## src/rtl/sn76489_pkg.sv

```systemverilog
// sn76489_pkg: shared FSM state, channel constants and register-byte field layout
// for the SN76489 bus writer and chip model.
package sn76489_pkg;

   typedef enum logic [1:0] {
      ST_IDLE,
      ST_SETUP,
      ST_STROBE,
      ST_RECOVER
   } state_t;

   localparam logic [1:0] CH_TONE0 = 2'd0;
   localparam logic [1:0] CH_TONE1 = 2'd1;
   localparam logic [1:0] CH_TONE2 = 2'd2;
   localparam logic [1:0] CH_NOISE = 2'd3;

   // Latch byte: {1, chan[1:0], vol, nib[3:0]}; data byte: {0, 0, period[9:4]}
   localparam int LATCH_BIT  = 7;
   localparam int CHAN_LSB   = 5;
   localparam int VOL_BIT    = 4;
   localparam int NIB_W      = 4;
   localparam int NOISE_W    = 3;
   localparam int PAYLOAD_W  = 6;

endpackage

```

## src/rtl/sn76489_byte_fmt.sv

```systemverilog
// sn76489_byte_fmt: combinational formatting of a register-write command into
// the latch byte, the optional tone-period data byte and the two-byte flag.
module sn76489_byte_fmt
   import sn76489_pkg::*;
(
   input  logic [1:0] i_chan,
   input  logic       i_vol,
   input  logic [9:0] i_data,
   output logic [7:0] o_latch,
   output logic [7:0] o_data,
   output logic       o_two_byte
);

   logic       w_noise_ctl;
   logic [3:0] w_nib;

   // Noise control only carries three bits; the top nibble bit must be zero
   assign w_noise_ctl = !i_vol && i_chan == CH_NOISE;
   assign w_nib       = w_noise_ctl ? {1'b0, i_data[NOISE_W-1:0]} : i_data[NIB_W-1:0];

   always_comb begin
      o_latch                  = 8'h00;
      o_latch[LATCH_BIT]       = 1'b1;
      o_latch[CHAN_LSB +: 2]   = i_chan;
      o_latch[VOL_BIT]         = i_vol;
      o_latch[NIB_W-1:0]       = w_nib;
   end

   assign o_data     = {2'b00, i_data[NIB_W +: PAYLOAD_W]};
   assign o_two_byte = !i_vol && i_chan != CH_NOISE;

endmodule

```

## src/rtl/sn76489_bus_writer.sv

```systemverilog
// sn76489_bus_writer: turns host register-write commands into SN76489 bus cycles
// (SETUP / STROBE / RECOVER per byte) with READY handshake and strobe timeout.
module sn76489_bus_writer
   import sn76489_pkg::*;
#(
   parameter int WAIT_MIN = 2,
   parameter int TIMEOUT  = 255
) (
   input  logic       CLK,
   input  logic       nRST,
   input  logic       req_valid,
   output logic       req_ready,
   input  logic [1:0] req_chan,
   input  logic       req_vol,
   input  logic [9:0] req_data,
   output logic [7:0] D,
   output logic       nCE,
   output logic       nWE,
   input  logic       READY,
   output logic       busy,
   output logic       err
);

   localparam logic [8:0] LP_WAIT    = 9'(WAIT_MIN);
   localparam logic [8:0] LP_TIMEOUT = 9'(TIMEOUT);

   state_t     r_state;
   logic [7:0] r_cnt;
   logic [7:0] r_data_byte;
   logic       r_pend;

   logic [7:0] w_latch;
   logic [7:0] w_data;
   logic       w_two_byte;
   logic [8:0] w_low;
   logic       w_done;
   logic       w_tmo;
   logic       w_accept;

   sn76489_byte_fmt u_fmt (
      .i_chan     (req_chan),
      .i_vol      (req_vol),
      .i_data     (req_data),
      .o_latch    (w_latch),
      .o_data     (w_data),
      .o_two_byte (w_two_byte)
   );

   // r_cnt counts completed low cycles, so w_low includes the current one
   assign w_low     = {1'b0, r_cnt} + 9'd1;
   assign w_done    = w_low >= LP_WAIT && READY;
   assign w_tmo     = w_low >= LP_TIMEOUT;
   assign req_ready = nRST && r_state == ST_IDLE;
   assign w_accept  = req_valid && req_ready;
   assign busy      = r_state != ST_IDLE;
   assign nWE       = nCE;

   always_ff @(posedge CLK) begin
      if (!nRST) begin
         r_state     <= ST_IDLE;
         r_cnt       <= 8'h00;
         r_data_byte <= 8'h00;
         r_pend      <= 1'b0;
         D           <= 8'h00;
         nCE         <= 1'b1;
         err         <= 1'b0;
      end else begin
         err <= 1'b0;
         case (r_state)
            ST_IDLE: begin
               if (w_accept) begin
                  r_state     <= ST_SETUP;
                  D           <= w_latch;
                  r_data_byte <= w_data;
                  r_pend      <= w_two_byte;
               end
            end
            ST_SETUP: begin
               r_state <= ST_STROBE;
               r_cnt   <= 8'h00;
               nCE     <= 1'b0;
            end
            ST_STROBE: begin
               if (w_done) begin
                  r_state <= ST_RECOVER;
                  nCE     <= 1'b1;
               end else if (w_tmo) begin
                  r_state <= ST_IDLE;
                  r_pend  <= 1'b0;
                  nCE     <= 1'b1;
                  err     <= 1'b1;
               end else begin
                  r_cnt <= w_low[8] ? 8'hFF : w_low[7:0];
               end
            end
            ST_RECOVER: begin
               if (r_pend) begin
                  r_state <= ST_SETUP;
                  D       <= r_data_byte;
                  r_pend  <= 1'b0;
               end else begin
                  r_state <= ST_IDLE;
               end
            end
            default: r_state <= ST_IDLE;
         endcase
      end
   end

endmodule

```

## config.mk

```make
export PLATFORM = asap7
export DESIGN_NAME = sn76489_bus_writer
export DESIGN_NICKNAME = d
export VERILOG_FILES = /design/src/rtl/sn76489_pkg.sv /design/src/rtl/sn76489_byte_fmt.sv /design/src/rtl/sn76489_bus_writer.sv
export SDC_FILE = /design/constraint.sdc
export NUM_CORES = 1
export LEC_CHECK = 0
export BUFFER_PORTS_ARGS = -buffer_cell BUFx2_ASAP7_75t_R
export CAP_MARGIN = 25
export CORE_MARGIN = 1.5
export CORE_UTILIZATION = 45
export CORNER = BC
export DETAILED_ROUTE_END_ITERATION = 7
export PLACE_DENSITY = 0.75
export SYNTH_ARGS = -nofsm -noshare
export SYNTH_HDL_FRONTEND = slang
export SYNTH_SLANG_ARGS = --single-unit
```

## constraint.sdc

```tcl
# times in ps, capacitances in fF
create_clock -name CLK -period 560 [get_ports CLK]
set_input_delay 56 -clock CLK [delete_from_list [all_inputs] [get_ports CLK]]
set_output_delay 56 -clock CLK [all_outputs]
set_load 2 [all_outputs]
```

==> results of run 1 <==
==> sequential cells by signal, summed over array words and instances, names as in the netlist <==
signal,cells
r_state,2
r_data_byte,6
nCE,1
r_cnt,8
D,8
err,1
r_pend,1
==> layout by cell type, fill, tap and decap left out, types with 2 or more instances in the layout <==
cell                  Yosys  layout
AND2x2_ASAP7_75t_R        7       7
AND3x1_ASAP7_75t_R        9       9
AND4x1_ASAP7_75t_R        2       2
AO21x1_ASAP7_75t_R       14      14
AO32x1_ASAP7_75t_R        3       3
AOI21x1_ASAP7_75t_R       5       5
BUFx2_ASAP7_75t_R         5      32
DFFHQNx1_ASAP7_75t_R     27      27
INVx1_ASAP7_75t_R        24      24
NAND2x1_ASAP7_75t_R       9       9
NOR2x1_ASAP7_75t_R        8       8
OA211x2_ASAP7_75t_R      14      14
OA21x2_ASAP7_75t_R        5       5
OAI21x1_ASAP7_75t_R       7       7
OR2x2_ASAP7_75t_R         4       4
OR3x1_ASAP7_75t_R         3       3
==> cells by family (layout without fill, tap and decap cells) <==
family | count (synthesis) | count (layout)
XOR/XNOR | 1 | 1
buffers and inverters | 35 | 57
AND/OR/NAND/NOR | 50 | 50
flip-flops | 27 | 27
AO/OA/AOI/OAI | 51 | 51
==> final timing paths <==
path,startpoint,to,slack (ps),cells after the start
min reg2reg,r_cnt[5],r_cnt[5],46,1
max,r_state[1],req_ready,339,2
min,req_data[4],r_data_byte[0],28,2
max reg2reg,r_cnt[7],r_cnt[5],342,5
==> layout make-up <==
class,instances,area [um^2]
clock buffers,4,0.452
fillers,236,20.2
inverters,24,1.05
multi-input cells,102,10.7
flip-flops and latches,27,7.87
well taps,48,1.40
repair buffers,29,2.11
==> routing by layer <==
layer  vias to the layer above  global-route usage (%)  share of wire [%]
M3                          73                    10.4                 50
M6                           0                       0                  0
M4                          18                    2.05                7.5
M1                         602                       -                  -
M5                           0                    1.56                5.1
M7                           -                       0                  0
M2                         757                    9.18                 37
==> cell usage after synthesis (2+ instances only) <==
library cell          instances  share of area, %
OA21x2_ASAP7_75t_R            5               2.5
AND2x2_ASAP7_75t_R            7               3.0
AND4x1_ASAP7_75t_R            2              0.99
AOI21x1_ASAP7_75t_R           5               2.8
OAI21x1_ASAP7_75t_R           7               4.0
OR3x1_ASAP7_75t_R             3               1.3
NAND2x1_ASAP7_75t_R           9               3.8
OA211x2_ASAP7_75t_R          14               7.9
BUFx3_ASAP7_75t_R             3               1.3
DFFHQNx1_ASAP7_75t_R         27                38
NOR2x1_ASAP7_75t_R            8               3.4
AO32x1_ASAP7_75t_R            3               1.7
AND3x1_ASAP7_75t_R            9               3.8
BUFx4f_ASAP7_75t_R            2               1.1
OR2x2_ASAP7_75t_R             4               1.7
BUFx2_ASAP7_75t_R             5               1.8
INVx1_ASAP7_75t_R            24               5.1
AO21x1_ASAP7_75t_R           14               5.9
==> power breakdown <==
group          switching (mW)  internal (mW)
Combinational          0.0237         0.0199
Clock                  0.0228         0.0196
Sequential            0.00640         0.0818
Total                  0.0530          0.121
==> per-stage QoR <==
stage,power (mW),util [%],cell area (um^2)
after floorplan,0.129,-,20.6
after global placement,0.134,52.8,23.1
after detailed placement,0.135,52.8,23.1
after CTS,0.175,53.9,23.6
after global routing,0.179,53.9,23.6
final,0.174,53.9,23.6
==> worst max-delay path, cell delays in order (launching register included) <==
cell and delay (ps):
DFFHQNx1_ASAP7_75t_R 67, AND3x1_ASAP7_75t_R 37, BUFx2_ASAP7_75t_R 21
==> impl_summary.txt, run 1 <==
----------------------------------------------------
[Power and ir drop]
  IR drop worst, VDD ... ~0.0016 V
  Power per Cell Area ... 7400 nW/um^2
  Pleak ... 14.0 nW

[Worst setup path]
  Top fanout value on the critical path ... 10
  CP arrival ... around 160 ps
  Worst setup SP type ... flop
  Endpoint kind of the worst setup timing path ... output port
  Critical path start-end classification ... reg2out
  Required @ worst endpoint ... just over 500 ps

[Routing]
  Via density per instance ... just over 6
  DRT iter0 DRCs ... 18
  Routed wire length ... 375 um
  Detailed-route wire length per cell ... approximately 1.6 um
  Residual DRC ... 0
  Number of nets still failing antenna checks after routing ... 0
  Vias after detailed routing ... roughly 1.5k
  WL M2 ... approximately 140 um
  Wire length on M4 ... ~28 um
  Total length of routed M3 wires ... between 150 and 200 um
  Number of optimization iterations in the first detailed-route pass ... 3

[Synthesis]
  Area share of fa/ha/maj cells after synthesis ... 0%
  Dominant synthesized flop cell ... DFFHQNx1_ASAP7_75t_R
  Register bit count reported by yosys ... 27
  Fraction of registers with async set or reset after synthesis ... 0%
  Number of nets produced by synthesis ... 181
  Simple-gate share of the synthesized area ... a little under a quarter
  Synthesized-area fraction occupied by ao, oa, aoi and oai cells ... ~27%
  Number of distinct library cell variants in the gate-level netlist after synthesis ... 31
  Synthesized instance count ... approximately 160
  Sequential area share after synthesis ... a little under two fifths
  Fraction of synthesized cell area in xor and xnor cells ... less than 1%
  Total number of yosys warnings ... 1
  Combinational family with the most area after synthesis ... compound AO/OA/AOI/OAI gates
  Syn Area/Cell ... about 0.13 um^2
  Summed instance area of the synthesized netlist ... just over 20 um^2

[Layout]
  Ratio of cells with drive above 1 in the final layout ... between 30% and 40%
  Layout overhead on the synthesized area ... 14.4%
  Number of antenna repair diodes ... 0
  Final Non-Filler Cells ... 234
  Total number of nets in the final design ... 204

[Placement]
  Final HPWL DP ... approximately 300 um
  Worst-case setup slack after placement ... between 300 and 400 ps
  IO Port Bufs ... 29
  Gpl congestion ... just under 0.5
  Instance count after placement with tap cells included ... 230

[Timing]
  Peak Freq ... 4530 MHz
  Period minus WS final ... roughly 220 ps
  Worst Skew ... between 3 and 4 ps
  Worst-margin pin slew ... around 78 ps
  Final max-slew violation count ... 0
  Max_slew headroom ... around three quarters
  Final total negative setup slack ... 0 ps
  Final Cycle Share ... around 39%
  Worst Slack Setup Final ... 339 ps
  Hold Violations, Final ... 0
  Unrepaired setup endpoints after global routing ... false
  Number of failing setup endpoints in the final timing report ... 0
  Final hold slack ... between 20 and 30 ps

[Clocking]
  Number of cells upsized or downsized after cts ... 0
  Hold buffer count at CTS ... 0
  Count of clock tree sinks ... 27
  Total clock buffers created by CTS ... 3
  Maximum count of clock buffers along a single path ... 2
  CTS tree ... done
  Clock latency of the later-clocked register in the worst-skew pair ... 38 ps
  H-tree depth ... 1
  CTS Root Buffer Type ... BUFx2_ASAP7_75t_R
  Post-CTS Repair Setup Buffers ... 0
  Clock input transition at the sequential cells of the worst setup and hold paths ... between 30 and 40 ps

[Floorplanning]
  Area inside the core boundary ... 43.7 um^2
  Die area ... about 95 um^2
  Total I/O pin count ... 30
  Count of standard-cell rows ... 24
  Initial standard-cell utilization of the core ... a little under half
  Die Y-Extent ... just under 10 um
  Die span in x ... 9.77 um

[Global route]
  Maximum number of pins on one net before global-route repair ... 28
  Wire length of the first global-routing pass ... between 600 and 700 um
  Via count of the first global-routing pass ... between 1k and 1.5k
  Total grt overflow ... 0
  Total Routing Usage GR ... 4.80%

[Job]
  MaxCap Viol Count ... 0

[Worst hold path]
  Hold Crit Class ... in2reg

[Outcome]
  Result of the run ... finished, final reports clean

----------------------------------------------------
(Power assumes the default switching activity.)
==> run 2: changes to the inputs <==
PLACE_DENSITY = 0.78   (was 0.75)
clock period = 190 ps   (was 560 ps; I/O delays follow)
==> run 2 against run 1 <==
Compared with the run above: final cell count grew 9.8%; power increased to 2.9 times the previous value; first-iteration DRC count rose by 130%; sequential power rose to 2.9 times the previous value; flip-flop and latch count did not move; utilization increased by 4.3 points; largest power group unchanged.
==> impl_summary.txt, run 2 (synthesized netlist as in run 1, its figures left out) <==
----------------------------------------------------
[Outcome]
  Result of the run ... finished, final reports clean (unchanged)

[Layout]
  Biggest regs ... D (8), r_cnt (8), r_data_byte (6) (unchanged)
  Number of antenna repair diodes ... 0 (unchanged)
  Most common cell after layout, fill and taps aside ... BUFx2_ASAP7_75t_R (unchanged)
  Layout overhead on the synthesized area ... 23.4% (was 14.4%)
  Highest-count cells in the layout ignoring fill and taps ... BUFx2_ASAP7_75t_R (39), DFFHQNx1_ASAP7_75t_R (24), INVx1_ASAP7_75t_R (24), BUFx3_ASAP7_75t_R (16) (was BUFx2_ASAP7_75t_R (32), DFFHQNx1_ASAP7_75t_R (27), INVx1_ASAP7_75t_R (24), AO21x1_ASAP7_75t_R (14), OA211x2_ASAP7_75t_R (14))
  End-of-flow core utilization ... 58.1% (was 53.9%)
  Total number of nets in the final design ... 227 (was 204)
  Ratio of cells with drive above 1 in the final layout ... 45.5% (was 37.1%)

[Worst setup path]
  Required @ worst endpoint ... 219 ps (was 504 ps)
  CP startpoint ... r_cnt[1] (was r_state[1])
  R2R Path End ... r_cnt[5] (unchanged)
  CP arrival ... 214 ps (was 165 ps)
  Worst setup SP type ... flop (unchanged)
  Critical path start-end classification ... reg2reg (was reg2out)
  Startpoint of the most critical register-to-register path ... r_cnt[1] (was r_cnt[7])
  Endpoint kind of the worst setup timing path ... flop (was output port)
  Endpoint of the most critical setup path ... r_cnt[5] (was req_ready)
  Register-to-Register Setup Slack ... 5 ps (was 342 ps)
  Worst-case reg-to-reg path depth ... 6 (was 5)
  Top fanout value on the critical path ... 13 (was 10)

[Floorplanning]
  Area inside the core boundary ... 43.7 um^2 (unchanged)
  Die area ... 95.4 um^2 (unchanged)
  Die Y-Extent ... 9.77 um (unchanged)
  Total I/O pin count ... 30 (unchanged)
  Die span in x ... 9.77 um (unchanged)
  Initial standard-cell utilization of the core ... 47.1% (unchanged)
  Count of standard-cell rows ... 24 (unchanged)

[Global route]
  Wire length of the first global-routing pass ... 692 um (was 619 um)
  M4 Usage GRT ... 1.51% (was 2.05%)
  Total grt overflow ... 0 (unchanged)
  Total Routing Usage GR ... 5.41% (was 4.80%)
  Maximum number of pins on one net before global-route repair ... 27 (was 28)
  Routing usage on M3 ... 10.8% (was 10.4%)
  Via count of the first global-routing pass ... 1561 (was 1447)
  M2 Usage GRT ... 11.3% (was 9.18%)
  Most Crowded Layer GR ... M2 (was M3)

[Routing]
  DRT iter0 DRCs ... 41 (was 18)
  Vias after detailed routing ... 1682 (was 1450)
  Routed wire length ... 424 um (was 375 um)
  Residual DRC ... 0 (unchanged)
  Via density per instance ... 6.54 (was 6.20)
  Number of optimization iterations in the first detailed-route pass ... 3 (unchanged)
  Detailed-route wire length per cell ... 1.65 um (was 1.60 um)
  Number of nets still failing antenna checks after routing ... 0 (unchanged)

[Power and ir drop]
  PnR Total Power ... 505 uW (was 174 uW)
  Power per Cell Area ... 19900 nW/um^2 (was 7400 nW/um^2)
  IR drop worst, VDD ... 0.00417 V (was 0.00156 V)
  Pleak ... 16.4 nW (was 14.0 nW)

[Timing]
  Worst Skew ... 3.12 ps (was 3.49 ps)
  Worst-margin pin slew ... 44.7 ps (was 78.1 ps)
  Unrepaired setup endpoints after global routing ... false (unchanged)
  Hold Violations, Final ... 0 (unchanged)
  Final total negative setup slack ... 0 ps (unchanged)
  Final hold slack ... 0.392 ps (was 27.7 ps)
  Final Cycle Share ... about 97%
  Period minus WS final ... about 190 ps
  Max_slew headroom ... 86.0% (was 75.6%)
  Peak Freq ... approximately 5400 MHz
  Final max-slew violation count ... 0 (unchanged)
  Number of failing setup endpoints in the final timing report ... 0 (unchanged)

[Clocking]
  Total clock buffers created by CTS ... 3 (unchanged)
  CTS tree ... done (unchanged)
  Maximum count of clock buffers along a single path ... 2 (unchanged)
  Count of clock tree sinks ... 27 (unchanged)
  Clock latency of the later-clocked register in the worst-skew pair ... 37 ps (was 38 ps)
  CTS Root Buffer Type ... BUFx2_ASAP7_75t_R (unchanged)
  H-tree depth ... 1 (unchanged)
  Clock input transition at the sequential cells of the worst setup and hold paths ... 34 ps (was 35 ps)

[Placement]
  Gpl congestion ... 0.495 (was 0.489)
  Final HPWL DP ... 330 um (was 304 um)
  IO Port Bufs ... 29 (unchanged)

[Job]
  MaxCap Viol Count ... 0 (unchanged)

[Worst hold path]
  Hold Crit Class ... in2reg (unchanged)

----------------------------------------------------
run 2: changes by cell type in the layout (fill, tap and decap cells not counted):
cell and delta:
BUFx12_ASAP7_75t_R -1, BUFx3_ASAP7_75t_R +16, DFFHQNx2_ASAP7_75t_R +3, DFFHQNx1_ASAP7_75t_R -3
BUFx2_ASAP7_75t_R +7, BUFx6f_ASAP7_75t_R +1
run 2: what timing repair did:
item                                    in CTS  in global routing
endpoints found under the setup margin       0                  3
gates resized for setup                      0                  1
hold buffers                                 6                  0
setup buffers                                0                  1
endpoints found under the hold margin        6                  0
run 2: per-layer routing:
layer / share of wire, % / routed length (um)
M2: 36 / 153
M4: 9.2 / 39
M3: 47 / 200
M5: 7.3 / 31
M7: 0 / 0
M6: 0 / 0
run 2: through the flow:
stage / instances / area [um^2] / setup slack (ps)
3_5_place_dp: 246 / 24.6 / 3.17
2_1_floorplan: 164 / 20.6 / -3.82
4_1_cts: 256 / 25.3 / 3.85
5_1_grt: 257 / 25.4 / 0.192
3_3_place_gp: 246 / 24.6 / 5.88
6_report: 257 / 25.4 / 4.99
run 2: worst min-delay path by stage:
stage | startpoint | endpoint | slack (ps) | depth (start not counted)
3_5_place_dp | req_data[4] | r_data_byte[0] | 35 | 2
2_1_floorplan | req_valid | D[7] | 22 | 1
3_3_place_gp | req_data[4] | r_data_byte[0] | 34 | 2
5_1_grt | req_valid | D[7] | 0.6 | 2
4_1_cts | req_valid | D[7] | 0.4 | 2
6_report | req_valid | D[7] | 0.4 | 2
run 2: cell type report:
cell class	instances	area, um^2
inverter	24	1.05
tap	48	1.40
fill	236	18.3
timing repair buffer	52	4.10
clock buffer	4	0.292
multi-input combinational	102	10.7
sequential	27	7.92
run 2: report_power, final:
group | total (mW) | internal (mW) | leakage, nW | switching, mW
Clock | 0.0932 | 0.0284 | 0.174 | 0.0647
Sequential | 0.259 | 0.242 | 4.51 | 0.0170
Combinational | 0.153 | 0.0747 | 11.8 | 0.0786
Total | 0.505 | 0.345 | 16.4 | 0.160
run 2: critical path: stages (launching register included):
cell                  delay [ps]
DFFHQNx1_ASAP7_75t_R          50
OR5x1_ASAP7_75t_R             24
OA211x2_ASAP7_75t_R           26
AOI21x1_ASAP7_75t_R            9
BUFx6f_ASAP7_75t_R            18
OR3x4_ASAP7_75t_R             34
AOI221x1_ASAP7_75t_R          12
==> run 3: changes to the inputs <==
GPL_ROUTABILITY_DRIVEN = 0   (was not set)
HOLD_SLACK_MARGIN = 2.0   (was not set)
clock period = 161 ps   (was 190 ps; I/O delays follow)
==> run 3 against run 2 <==
Compared with the run above: the flow now finishes with violations (setup timing); register-to-register slack worse by 28 ps; power rose by 44%; non-clock buffer count up 32; flip-flop and latch count is the same; first-iteration DRC count is 39% higher; utilization rose by 8.4 points; critical path type unchanged; highest routed layer unchanged.
==> impl_summary.txt, run 3 (synthesized netlist as in run 1, its figures left out) <==
----------------------------------------------------
[Timing]
  Final Cycle Share ... 114% (was 97.4%)
  Final total negative setup slack ... -211 ps (was 0 ps)
  Number of failing setup endpoints in the final timing report ... 17 (was 0)
  Worst Skew ... 3.53 ps (was 3.12 ps)
  Final max-slew violation count ... 0 (unchanged)
  Period minus WS final ... 184 ps (was 185 ps)
  Max_slew headroom ... 86.4% (was 86.0%)
  Worst Slack Setup Final ... -22.7 ps (was 4.99 ps)
  Peak Freq ... 5440 MHz (was 5410 MHz)
  Worst-margin pin slew ... 43.4 ps (was 44.7 ps)
  Hold Violations, Final ... 0 (unchanged)
  Unrepaired setup endpoints after global routing ... true (was false)

[Worst setup path]
  Slowest stage cell on the critical path ... DFFHQNx1_ASAP7_75t_R (unchanged)
  Worst setup SP type ... flop (unchanged)
  Required @ worst endpoint ... 194 ps (was 219 ps)
  Peak per-stage delay on the critical path ... 49 ps (was 50 ps)
  Endpoint kind of the worst setup timing path ... flop (unchanged)
  Buf/Inv on CP ... 1 (unchanged)
  Critical path start-end classification ... reg2reg (unchanged)
  Crit path max-delay family ... simple AND/OR/NAND/NOR gates (unchanged)
  Top fanout value on the critical path ... 13 (unchanged)
  Cell-by-cell trace of the critical path ... OR5x1, OA211x2, AOI21x1, BUFx6f, AND3x1, AO21x1 (was OR5x1, OA211x2, AOI21x1, BUFx6f, OR3x4, AOI221x1)
  CP arrival ... 217 ps (was 214 ps)

[Layout]
  Total number of nets in the final design ... 260 (was 227)
  Most common cell after layout, fill and taps aside ... BUFx2_ASAP7_75t_R (unchanged)
  Number of antenna repair diodes ... 0 (unchanged)
  Highest-count cells in the layout ignoring fill and taps ... BUFx2_ASAP7_75t_R (45), BUFx3_ASAP7_75t_R (36), DFFHQNx1_ASAP7_75t_R (25), INVx1_ASAP7_75t_R (24) (was BUFx2_ASAP7_75t_R (39), DFFHQNx1_ASAP7_75t_R (24), INVx1_ASAP7_75t_R (24), BUFx3_ASAP7_75t_R (16))
  Ratio of cells with drive above 1 in the final layout ... 53.7% (was 45.5%)
  Biggest regs ... D (8), r_cnt (8), r_data_byte (6) (unchanged)
  Layout overhead on the synthesized area ... 41.3% (was 23.4%)

[Placement]
  Final HPWL DP ... 343 um (was 330 um)
  IO Port Bufs ... 29 (unchanged)
  Worst-case setup slack after placement ... -19.7 ps (was 3.17 ps)

[Power and ir drop]
  Pleak ... 21.2 nW (was 16.4 nW)
  Power per Cell Area ... 25000 nW/um^2 (was 19900 nW/um^2)
  IR drop worst, VDD ... 0.00475 V (was 0.00417 V)
  PnR Total Power ... 727 uW (was 505 uW)

[Global route]
  Routing usage on M3 ... 11.6% (was 10.8%)
  Most Crowded Layer GR ... M2 (unchanged)
  M2 Usage GRT ... 12.3% (was 11.3%)
  Via count of the first global-routing pass ... 1624 (was 1561)
  Total grt overflow ... 0 (unchanged)
  Wire length of the first global-routing pass ... 734 um (was 692 um)
  Maximum number of pins on one net before global-route repair ... 27 (unchanged)
  Total Routing Usage GR ... 5.74% (was 5.41%)
  M4 Usage GRT ... 1.51% (unchanged)

[Floorplanning]
  Die span in x ... 9.77 um (unchanged)
  Die Y-Extent ... 9.77 um (unchanged)
  Initial standard-cell utilization of the core ... 47.1% (unchanged)
  Die area ... 95.4 um^2 (unchanged)
  Total I/O pin count ... 30 (unchanged)
  Area inside the core boundary ... 43.7 um^2 (unchanged)
  Count of standard-cell rows ... 24 (unchanged)

[Clocking]
  Clock input transition at the sequential cells of the worst setup and hold paths ... 35 ps (was 34 ps)
  Count of clock tree sinks ... 27 (unchanged)
  Total clock buffers created by CTS ... 3 (unchanged)
  Maximum count of clock buffers along a single path ... 2 (unchanged)
  CTS tree ... done (unchanged)
  H-tree depth ... 1 (unchanged)
  CTS Root Buffer Type ... BUFx2_ASAP7_75t_R (unchanged)
  Clock latency of the later-clocked register in the worst-skew pair ... 39 ps (was 37 ps)

[Routing]
  Residual DRC ... 0 (unchanged)
  Vias after detailed routing ... 1719 (was 1682)
  Number of nets still failing antenna checks after routing ... 0 (unchanged)
  Via density per instance ... 5.93 (was 6.54)
  Routed wire length ... 450 um (was 424 um)
  DRT iter0 DRCs ... 57 (was 41)
  Detailed-route wire length per cell ... 1.55 um (was 1.65 um)
  Number of optimization iterations in the first detailed-route pass ... 4 (was 3)

[Job]
  MaxCap Viol Count ... 0 (unchanged)

[Outcome]
  Result of the run ... complete, but fails checks (was finished, final reports clean)
  Failing checks ... setup timing

[Worst hold path]
  Hold Crit Class ... in2reg (unchanged)

----------------------------------------------------
[run 3: cell count changes in the layout (fill, tap and decap cells not counted), sizes merged]
cell	before	now
AND2	7	8
BUF	56	88
[run 3: worst paths after layout]
path                            startpoint        to  slack (ps)  depth (start not counted)
worst max-delay path              r_cnt[2]  r_cnt[0]         -23                          6
worst max register to register    r_cnt[2]  r_cnt[0]         -23                          6
worst min-delay path             req_valid      D[7]           7                          3
worst min register to register        D[3]      D[3]          47                          2
[run 3: report_power, final]
part           total (mW)  switching [mW]  internal [mW]
Combinational       0.234           0.106          0.128
Sequential          0.301          0.0160          0.285
Clock               0.193          0.0840          0.109
Total               0.727           0.206          0.521
[run 3: per-layer routing]
metal	routed length (um)	up-vias
M4	32	23
M6	0	0
M7	0	-
M5	25	0
M1	-	715
M2	175	888
M3	217	93
[run 3: cell type report]
type | instances | area [um^2]
fill | 205 | 14.6
multi-input combinational | 103 | 11.0
sequential | 27 | 7.90
timing repair buffer | 84 | 7.09
tap | 48 | 1.40
inverter | 24 | 1.05
clock buffer | 4 | 0.656
[run 3: repair_timing]
item,CTS,global route
gates resized for setup,7,1
setup buffers,6,4
cloned,0,1
pin swaps,4,10
hold endpoints to repair,8,1
endpoints found under the setup margin,15,21
hold buffers,13,1
[run 3: stage by stage]
stage	instances	cell area [um^2]	hold slack (ps)	utilization, %
4_1_cts	284	28.5	2.72	65.2
3_5_place_dp	261	26.1	31.8	59.6
5_1_grt	290	29.1	6.42	66.5
6_report	290	29.1	6.84	66.5
3_3_place_gp	261	26.1	31.7	59.6
2_1_floorplan	164	20.7	18.7	-
[run 3: worst reg2reg max path: stages (launching register included)]
cell,delay (ps)
DFFHQNx1_ASAP7_75t_R,49
OR5x1_ASAP7_75t_R,38
OA211x2_ASAP7_75t_R,29
AOI21x1_ASAP7_75t_R,12
BUFx6f_ASAP7_75t_R,18
AND3x1_ASAP7_75t_R,20
AO21x1_ASAP7_75t_R,12
